$ cat src/rtl/fluxo_ram_rajada_pkg.sv
// Shared types and default geometry for the burst RAM front-end.
package fluxo_ram_pkg;

  localparam int DEF_DATA_W = 9;
  localparam int DEF_ADDR_W = 8;
  localparam int DEF_DEPTH  = 256;

  typedef enum logic [2:0] {
    OCIOSO,
    GRAVA,
    LE,
    DRENA,
    FIM
  } estado_t;

endpackage

$ cat src/rtl/fluxo_ram_rajada_if.sv
// Burst command / data bus between a requester (master) and fluxo_ram_rajada (slave).
interface fluxo_ram_rajada_if #(
  parameter int DATA_W = 9,
  parameter int ADDR_W = 8
);
  logic              inicio;
  logic              grava;
  logic [ADDR_W-1:0] base;
  logic [ADDR_W:0]   tamanho;
  logic [DATA_W-1:0] dado_entrada;
  logic              entrada_valida;
  logic              pronto_dado;
  logic [DATA_W-1:0] dado_saida;
  logic              saida_valida;
  logic              ocupado;
  logic              fim;
  logic              erro;

  modport master (
    output inicio, grava, base, tamanho, dado_entrada, entrada_valida,
    input  pronto_dado, dado_saida, saida_valida, ocupado, fim, erro
  );

  modport slave (
    input  inicio, grava, base, tamanho, dado_entrada, entrada_valida,
    output pronto_dado, dado_saida, saida_valida, ocupado, fim, erro
  );
endinterface

$ cat src/rtl/fluxo_ram_rajada_ram_sp.sv
// Single-port synchronous RAM, read-first, registered q (1-cycle read latency).
module ram_sp #(
  parameter int DATA_W = 9,
  parameter int ADDR_W = 8,
  parameter int DEPTH  = 256
) (
  input  logic              clk,
  input  logic              we_i,
  input  logic [ADDR_W-1:0] addr_i,
  input  logic [DATA_W-1:0] wdata_i,
  output logic [DATA_W-1:0] q_o
);

  logic [DATA_W-1:0] mem [DEPTH];

  always_ff @(posedge clk) begin
    if (we_i) begin
      mem[addr_i] <= wdata_i;
    end
    q_o <= mem[addr_i];
  end

endmodule

$ cat src/rtl/fluxo_ram_rajada.sv
// Burst read/write controller over ram_sp. Optional FLUXO_RAM_LIMITE_EN rejects
// bursts with base+tamanho > DEPTH (erro with fim); otherwise addresses wrap mod DEPTH.
module fluxo_ram_rajada
  import fluxo_ram_pkg::*;
#(
  parameter int DATA_W = DEF_DATA_W,
  parameter int ADDR_W = DEF_ADDR_W,
  parameter int DEPTH  = DEF_DEPTH
) (
  input  logic             clk,
  input  logic             rst,
  fluxo_ram_rajada_if.slave bus
);

  localparam int              SUM_W = ADDR_W + 2;
  localparam logic [ADDR_W:0] UM    = 1;

  estado_t           state_q, state_d;
  logic [ADDR_W-1:0] base_q, base_d;
  logic [ADDR_W:0]   tam_q, tam_d;
  logic [ADDR_W:0]   i_q, i_d;
  logic              ultimo;
  logic              ram_we;
  logic [ADDR_W-1:0] ram_addr;
  logic [DATA_W-1:0] ram_q;
  logic              rd_issue;
  logic              vld_p1_q;
  logic              vld_p2_q;
  logic [DATA_W-1:0] dado_p2_q;
`ifdef FLUXO_RAM_LIMITE_EN
  logic              erro_q, erro_d;
  logic [SUM_W-1:0]  limite;
`endif

  function automatic logic [ADDR_W-1:0] calc_addr(input logic [ADDR_W-1:0] b,
                                                  input logic [ADDR_W:0]   idx);
    logic [SUM_W-1:0] soma;
    soma = SUM_W'(b) + SUM_W'(idx);
    return ADDR_W'(soma % SUM_W'(DEPTH));
  endfunction

  assign ultimo = ((i_q + UM) == tam_q);
`ifdef FLUXO_RAM_LIMITE_EN
  assign limite = SUM_W'(bus.base) + SUM_W'(bus.tamanho);
`endif

  always_comb begin
    state_d  = state_q;
    base_d   = base_q;
    tam_d    = tam_q;
    i_d      = i_q;
    ram_we   = 1'b0;
    rd_issue = 1'b0;
    ram_addr = calc_addr(base_q, i_q);
`ifdef FLUXO_RAM_LIMITE_EN
    erro_d   = erro_q;
`endif
    unique case (state_q)
      OCIOSO: begin
        if (bus.inicio) begin
          base_d = bus.base;
          tam_d  = bus.tamanho;
          i_d    = '0;
`ifdef FLUXO_RAM_LIMITE_EN
          erro_d = (limite > SUM_W'(DEPTH));
          if (limite > SUM_W'(DEPTH) || bus.tamanho == '0) begin
            state_d = FIM;
          end else begin
            state_d = bus.grava ? GRAVA : LE;
          end
`else
          if (bus.tamanho == '0) begin
            state_d = FIM;
          end else begin
            state_d = bus.grava ? GRAVA : LE;
          end
`endif
        end
      end
      GRAVA: begin
        if (bus.entrada_valida) begin
          ram_we = ~rst;
          i_d    = i_q + UM;
          if (ultimo) state_d = FIM;
        end
      end
      LE: begin
        rd_issue = 1'b1;
        i_d      = i_q + UM;
        if (ultimo) state_d = DRENA;
      end
      DRENA: begin
        // Last word is on dado_saida and nothing left in the RAM stage.
        if (vld_p2_q && !vld_p1_q) state_d = FIM;
      end
      FIM:     state_d = OCIOSO;
      default: state_d = OCIOSO;
    endcase
  end

  always_ff @(posedge clk) begin
    if (rst) begin
      state_q <= OCIOSO;
      i_q     <= '0;
`ifdef FLUXO_RAM_LIMITE_EN
      erro_q  <= 1'b0;
`endif
    end else begin
      state_q <= state_d;
      i_q     <= i_d;
`ifdef FLUXO_RAM_LIMITE_EN
      erro_q  <= erro_d;
`endif
    end
  end

  always_ff @(posedge clk) begin
    base_q <= base_d;
    tam_q  <= tam_d;
  end

  ram_sp #(
    .DATA_W(DATA_W),
    .ADDR_W(ADDR_W),
    .DEPTH (DEPTH)
  ) u_ram (
    .clk    (clk),
    .we_i   (ram_we),
    .addr_i (ram_addr),
    .wdata_i(bus.dado_entrada),
    .q_o    (ram_q)
  );

  // p1: RAM q valid; p2: registered output word
  always_ff @(posedge clk) begin
    if (rst) begin
      vld_p1_q  <= 1'b0;
      vld_p2_q  <= 1'b0;
      dado_p2_q <= '0;
    end else begin
      vld_p1_q <= rd_issue;
      vld_p2_q <= vld_p1_q;
      if (vld_p1_q) dado_p2_q <= ram_q;
    end
  end

  assign bus.pronto_dado  = (state_q == GRAVA);
  assign bus.dado_saida   = dado_p2_q;
  assign bus.saida_valida = vld_p2_q;
  assign bus.ocupado      = (state_q != OCIOSO);
  assign bus.fim          = (state_q == FIM);
`ifdef FLUXO_RAM_LIMITE_EN
  assign bus.erro         = (state_q == FIM) && erro_q;
`else
  assign bus.erro         = 1'b0;
`endif

endmodule

$ cat src/flat_wrapper.sv
// flat-port wrapper written by rule: the top's interface ports become plain ports
module fluxo_ram_rajada_flat import fluxo_ram_pkg::*;
#(
  parameter int DATA_W = DEF_DATA_W,
  parameter int ADDR_W = DEF_ADDR_W,
  parameter int DEPTH  = DEF_DEPTH
)
  (clk, rst, bus_inicio, bus_grava, bus_base, bus_tamanho, bus_dado_entrada, bus_entrada_valida, bus_pronto_dado, bus_dado_saida, bus_saida_valida, bus_ocupado, bus_fim, bus_erro);
  fluxo_ram_rajada_if #(.DATA_W(DATA_W), .ADDR_W(ADDR_W)) bus_i ();
  input  logic clk;
  input  logic rst;
  input wire logic [$bits(bus_i.inicio)-1:0] bus_inicio;
  input wire logic [$bits(bus_i.grava)-1:0] bus_grava;
  input wire logic [$bits(bus_i.base)-1:0] bus_base;
  input wire logic [$bits(bus_i.tamanho)-1:0] bus_tamanho;
  input wire logic [$bits(bus_i.dado_entrada)-1:0] bus_dado_entrada;
  input wire logic [$bits(bus_i.entrada_valida)-1:0] bus_entrada_valida;
  output wire logic [$bits(bus_i.pronto_dado)-1:0] bus_pronto_dado;
  output wire logic [$bits(bus_i.dado_saida)-1:0] bus_dado_saida;
  output wire logic [$bits(bus_i.saida_valida)-1:0] bus_saida_valida;
  output wire logic [$bits(bus_i.ocupado)-1:0] bus_ocupado;
  output wire logic [$bits(bus_i.fim)-1:0] bus_fim;
  output wire logic [$bits(bus_i.erro)-1:0] bus_erro;
  assign bus_i.inicio = bus_inicio;
  assign bus_i.grava = bus_grava;
  assign bus_i.base = bus_base;
  assign bus_i.tamanho = bus_tamanho;
  assign bus_i.dado_entrada = bus_dado_entrada;
  assign bus_i.entrada_valida = bus_entrada_valida;
  assign bus_pronto_dado = bus_i.pronto_dado;
  assign bus_dado_saida = bus_i.dado_saida;
  assign bus_saida_valida = bus_i.saida_valida;
  assign bus_ocupado = bus_i.ocupado;
  assign bus_fim = bus_i.fim;
  assign bus_erro = bus_i.erro;
  fluxo_ram_rajada #(.DATA_W(DATA_W), .ADDR_W(ADDR_W), .DEPTH(DEPTH)) u_core (.clk(clk), .rst(rst), .bus(bus_i));
endmodule
$ cat config.mk
export PLATFORM = asap7
export DESIGN_NAME = fluxo_ram_rajada_flat
export DESIGN_NICKNAME = d
export VERILOG_FILES = /design/src/rtl/fluxo_ram_rajada_pkg.sv /design/src/rtl/fluxo_ram_rajada_if.sv /design/src/rtl/fluxo_ram_rajada_ram_sp.sv /design/src/rtl/fluxo_ram_rajada.sv /design/src/flat_wrapper.sv
export SDC_FILE = /design/constraint.sdc
export NUM_CORES = 2
export LEC_CHECK = 0
export BUFFER_PORTS_ARGS = -buffer_cell BUFx2_ASAP7_75t_R
export CAP_MARGIN = 20
export CORE_ASPECT_RATIO = 0.9
export CORE_UTILIZATION = 55
export CORNER = BC
export CTS_CLUSTER_SIZE = 14
export DETAILED_ROUTE_END_ITERATION = 7
export PLACE_DENSITY = 0.83
export SLEW_MARGIN = 20
export SYNTH_ARGS = -nofsm -noshare
export SYNTH_HDL_FRONTEND = slang
export SYNTH_HIERARCHICAL = 1
export SYNTH_MINIMUM_KEEP_SIZE = 0
export SYNTH_SLANG_ARGS = --single-unit
$ cat constraint.sdc
# times in ps, capacitances in fF
create_clock -name clk -period 500 [get_ports clk]
set_input_delay 25 -clock clk [delete_from_list [all_inputs] [get_ports clk]]
set_output_delay 25 -clock clk [all_outputs]
set_load 2 [all_outputs]
======== Word level (Yosys, flattened, before mapping) ========
Memories as Yosys holds them, arrays and structs flattened. A register that Yosys moved wholly into a read port is not among the register bits.
Index checks and enable logic that the tools add are counted.
Widths: inputs -> output; s select.
operators by class
  add/sub/neg operators ................... 2
  multiply operators ...................... 0
  divide/modulo/power cells ............... 0
  magnitude comparators ................... 0
  equal/unequal tests ..................... 10
  shift operators ......................... 0
  mux-type cells .......................... 16
  bitwise operators ....................... 1
  reduce and logical (&&, ||, !) cells .... 9
operators by type and width
  kind                 count
  $pmux 9 s3           1
  $mux 3               6
  $mux 9               2
  $pmux 3 s4           1
  $add 9x1->9 const B  1
  $eq 9x9->1           1
  $logic_not 9->1      1
  $add 8x8->8          1
  $eq 3x2->1 const B   2
  $ne 2x1->1 const B   3
  $reduce_bool 3->1    2
  $mux 1               5
  $reduce_and 5->1     1
  $ne 2x2->1 const B   2
  $eq 3x1->1 const B   1
  $eq 3x3->1 const B   1
  $logic_not 3->1      1
  $reduce_and 3->1     1
  $mux 2               1
  $reduce_and 2->1     1
  $logic_and 1x1->1    1
  $logic_not 1->1      1
  $not 1->1            1
word-level totals
  register bits after elaboration ......... 40
  latch bits .............................. 0
  bits in writable memories ............... 2,304
  memory bits (read-only) ................. 0
  bits of input ports ..................... 31
  logic and storage cells ................. 46
  memories ................................ 1
memories
  memory            depth  width  read ports  clocked after memory_dff  wr ports  RTL line                       RTL
  u_core.u_ram.mem  256    9      1           1                         1         fluxo_ram_rajada_ram_sp.sv:14  logic [DATA_W-1:0] mem [DEPTH];

======== Longest topological paths before layout ========
  depth in word-level cells ............... 5
  depth in mapped cells ................... 19
  mapped depth without buffers ............ 15

======== Hierarchy ========
Netlist, hierarchy kept.
modules (own cells, without submodules)
  module            instances  cells each  area each (um^2)  sequential area each (um^2)
  ram_sp            1          12,273      1,540.989         674.471
  fluxo_ram_rajada  1          276         34.001            11.664

======== Worst setup path before layout ========
OpenSTA, ideal clock, no wires.
  kind .................................... register to register
  start point ............................. register u_core.i_q[1]
  end point ............................... memory u_core.u_ram.mem[2][7]
  data arrival time ....................... 407.2 ps
  data required time ...................... 484.9 ps
  slack ................................... 77.7 ps
  stages on the path, launching flop included .. 18
  path buffers ............................ 3
  cell sequence ........................... DFFHQNx1 -> INVx1 -> FAx1 -> INVx1 -> FAx1 -> INVx1 -> FAx1 -> MAJx2 -> MAJx2 -> XNOR2x2 -> OR2x2 -> BUFx2 -> NOR2x1 -> BUFx2 -> NAND2x1 -> BUFx2 -> NAND2x1 -> OA21x2
between the ends
  cells in the longest elaborated chain, start to end .. 1
RTL lines
  what                      RTL line                       RTL
  start: declaration        fluxo_ram_rajada.sv:21         logic [ADDR_W:0] i_q, i_d;
  start signal: assignment  fluxo_ram_rajada.sv:110        i_q <= i_d;
  $add 8x8->8               fluxo_ram_rajada.sv:38         soma = SUM_W'(b) + SUM_W'(idx);
  via u_core.ram_addr[6]    fluxo_ram_rajada.sv:24         logic [ADDR_W-1:0] ram_addr;
  end: declaration          fluxo_ram_rajada_ram_sp.sv:14
The timed path passes the listed nets, and every way through them passes these cells.

======== Worst setup path after layout ========
  start point ............................. register u_core.base_q[0]
  end point ............................... register u_core.u_ram.q_o[4], read port of u_core.u_ram.mem
between the ends
  cells in the longest elaborated chain, start to end .. 1
RTL lines
  what                      RTL line                       RTL
  start: declaration        fluxo_ram_rajada.sv:19         logic [ADDR_W-1:0] base_q, base_d;
  start signal: assignment  fluxo_ram_rajada.sv:118        base_q <= base_d;
  $add 8x8->8               fluxo_ram_rajada.sv:38
  via u_core.ram_addr[3]    fluxo_ram_rajada.sv:24
  end: declaration          fluxo_ram_rajada_ram_sp.sv:11  output logic [DATA_W-1:0] q_o
The timed path passes the listed nets, and every way through them passes these cells.
A chain may end at the register's enable or synchronous reset.

==> flow_metrics.py <==
metrics = {
    "floorplanning": {
        "ioPinCount": 45,
        "die_height_microns": 52.8,
        "start_util_pct": 55.3,
        "coreArea_sq_um": 2850,
        "dieWidth_microns": 58.4,
        "die-area_sq_um": 3080,
        "rows": 187,
    },
    "detailed_routing": {
        "topRoutingLayerUsed": "M6",
        "vias_per_cell": 8.59,
        "wl_m4_microns": 6540,
        "wirelength_m2_microns": 12400,
        "routed-wl-m3_microns": 17300,
        "wirelength_microns": 37100,
        "ant_nets": 0,
        "firstDrtPassIters": 6,
        "drc": 0,
        "drtIter0Drc": 3730,
        "drt-wirelength-per-cell_microns": 2.91,
        "vias": 109393,
    },
    "layout": {
        "area_growth_pct": 4.26,
        "n_antenna_cell": 0,
        "finalNetCount": 12193,
        "layout-drive-gt1-share_pct": 20.6,
        "n_fill_cell": 12641,
        "multi_input_area_sq_um": 754,
        "seq_area_sq_um": 686,
    },
    "logic_synthesis": {
        "synth_area_leader_cell": "DFFHQNx1",
        "synth_cell_types": 39,
        "netlist_instances": 12549,
        "synth-seq-area-share_pct": 43.6,
        "synth_top_area_share_pct": 43.6,
        "avgSynthCellArea_sq_um": 0.126,
        "ys_seq_elements": 2353,
        "netlist_area_sq_um": 1570,
        "ys_warn_count": 34,
        "synthesis.nets": 12583,
        "yosys-top-cells-area": "DFFHQNx1, AO21x1, NOR2x1, OA211x2, NAND2x1",
    },
    "critical_path": {
        "critPathTopFamily": "buffers and inverters",
        "r2r.worst_path.cells": 15,
        "timing.rr.end": "u_core/u_ram/q_o[4]",
        "critPathLaunchType": "register",
        "cp.depth": 15,
        "end_kind": "register",
        "slowest_stage": "OR2x4",
        "crit_fanout": 42,
        "regToRegStartpoint": "u_core/base_q[0]",
        "startpoint": "u_core/base_q[0]",
        "slowest_delay_ps": 52,
        "cp_num_buf_inv": 5,
        "r2r_slack_ps": 29,
        "required_ps": 595,
        "crit_chain": "NOR2x1 -> FAx1 -> INVx1 -> FAx1 -> INVx1 -> FAx1 -> BUFx3 -> INVx1 -> OR2x4 -> BUFx24 -> OA33x2 -> AO21x1 -> AND4x1 -> OR2x2 -> OA211x2",
        "arrival_ps": 566,
        "endpoint": "u_core/u_ram/q_o[4]",
        "crit_type": "reg2reg",
    },
    "place": {
        "hpwl_microns": 22700,
        "pre_cts_ws_ps": 46.7,
        "place.gp.congestion": 0.622,
        "port_buffers": 43,
    },
    "timing": {
        "fin_tns_setup_ps": 0,
        "relSlewSlack_pct": 25.4,
        "post-route-period-util_pct": 94.2,
        "max_clock_freq_mhz": 2120,
        "min_period_ps": 471,
        "setup_viol": 0,
        "rsz0062_at_grt": "false",
        "hold_viol": 0,
        "worst_pin_slew_ps": 239,
        "fin_ws_ps": 29.1,
        "finalClockSkew_ps": 12.9,
        "drv_slew": 0,
    },
    "clock_network": {
        "cts_setup_buffers": 0,
        "h-tree-depth": 4,
        "clock-root-buffer": "BUFx16f",
        "cts_inserted_buffers": 194,
        "cts_buffer_depth": 4,
        "clock_sinks": 2353,
        "cts_tree": "done",
        "clock_latency_ps": 107,
        "clkSlewWorstSetupHoldPaths_ps": 10,
    },
    "power_and_ir_drop": {
        "p_per_area_nw_per_um2": 17400,
        "p_leak_uw": 1.08,
        "peakVddDrop_mv": 8.25,
    },
    "run_status": {
        "outcome": "complete, no violations",
    },
    "grt": {
        "grt_pass1_wl_microns": 54700,
        "overflow": 0,
        "grt_pass1_vias": 94640,
        "track_usage_pct": 13.9,
        "grt_max_degree": 109,
    },
    "flow_run": {
        "maxCapViolations": 0,
    },
    "worst_hold_path": {
        "min_path_type": "in2reg",
    },
}
[synthesized netlist by cell type]
cell / n
AO21x1: 2390
DFFHQNx1: 2353
NOR2x1: 2266
NAND2x1: 1266
INVx1: 1209
OA211x2: 1173
BUFx2: 902
OA33x2: 288
BUFx3: 151
OA21x2: 92
AND2x2: 88
AND3x1: 78
AND2x4: 59
AND4x1: 50
OR2x2: 37
NOR2x2: 32
OR3x1: 24
BUFx6f: 12
BUFx4f: 10
OA22x2: 9
XNOR2x2: 9
XOR2x2: 8
OR4x1: 7
AOI21x1: 6
MAJx2: 6
FAx1: 3
OAI21x1: 3
OR3x2: 3
OR5x1: 3
NOR3x1: 2
XNOR2x1: 2
AND3x2: 1
AND5x1: 1
AND5x2: 1
AOI211x1: 1
INVx2: 1
NAND2x2: 1
OAI22x1: 1
TIELOx1: 1
[layout make-up]
type | instances | area share (%)
multi-input cells | 7910 | 45.9
flip-flops and latches | 2353 | 41.8
clock buffers | 199 | 5.16
inverters | 1210 | 3.23
repair buffers | 489 | 2.79
well taps | 563 | 1.00
clock inverters | 5 | 0.107
tie cells | 1 | 0.00266
[placed cells by master (no fill, tap or decap), drive strengths merged, types with 2 or more instances in the layout]
cell type and n:
AO21 2390, DFFHQN 2353, NOR2 2298, NAND2 1267
INV 1211, OA211 1173, BUF 688, OA33 288
AND2 147, OA21 92, AND3 79, AND4 50
OR2 37, OR3 27, XNOR2 11, OA22 9
XOR2 8, OR4 7, MAJ 6, AOI21 6
CKINVDC 4, OAI21 3, OR5 3, FA 3
NOR3 2, AND5 2
[worst min-delay path by stage]
stage / start / endpoint / slack, ps / cells past startpoint
after detailed placement: bus_base[6] / u_core/base_q[6] / 41 / 2
final: bus_dado_entrada[5] / u_core/u_ram/mem[240][5] / 15 / 5
after CTS: bus_dado_entrada[4] / u_core/u_ram/mem[111][4] / 0.3 / 6
after global placement: bus_base[2] / u_core/base_q[2] / 41 / 2
after global routing: bus_dado_entrada[5] / u_core/u_ram/mem[240][5] / 14 / 5
after floorplan: bus_tamanho[0] / u_core/tam_q[0] / 29 / 1
[repair_timing]
| action | CTS | global route |
|---|---|---|
| gates resized for setup | 0 | 0 |
| endpoints found under the hold margin | 681 | 0 |
| hold buffers | 186 | 0 |
[per-layer routing]
layer  global-route usage, %  up-vias
M1                         -    40831
M2                      34.0    58509
M3                      27.2     9340
M4                      4.56      691
M5                      2.08       22
M6                     0.162        0
M7                         0        -
[state kept, by name, indices dropped and copies added, names as in the netlist]
signal,count
u_core/u_ram/mem,2304
u_core/u_ram/q_o,9
u_core/bus.dado_saida,9
u_core/base_q,8
u_core/i_q,9
u_core/tam_q,9
u_core/state_q,3
u_core/vld_p1_q,1
u_core/bus.saida_valida,1
[through the flow]
stage                     hold slack [ps]  instance area [sq um]  util [%]  cells  total power [uW]
after floorplan                      28.6                   1570         -  12549             19000
after global placement               40.6                   1540      54.2  12340             20500
after detailed placement             40.8                   1540      54.2  12340             20500
after CTS                           0.284                   1640      57.7  12730             28300
after global routing                 13.5                   1640      57.7  12730             29100
final                                15.0                   1640      57.7  12730             28600
[cell families (layout without fill, tap and decap cells)]
logic type,count (synthesis),in the layout,synth area share (%)
simple gates,3919,3919,22.2
flops,2353,2353,43.6
other cells,1,1,0.00278
xor+xnor,19,19,0.195
buf+inv,2285,1903,8.56
compound gates,3963,3963,25.4
fa+ha+maj,9,9,0.0889
[worst min-delay path: cells and delay by family]
kind	cells	cell delay, ps
buf+inv	4	69
compound gates	1	26
[report_power, final]
| part | total, uW | internal (uW) | switching (uW) |
|---|---|---|---|
| sequential | 8580 | 8150 | 434 |
| combinational | 12200 | 5830 | 6320 |
| clock | 7840 | 5150 | 2690 |
| total | 28600 | 19100 | 9450 |
(Power assumes the default switching activity.)
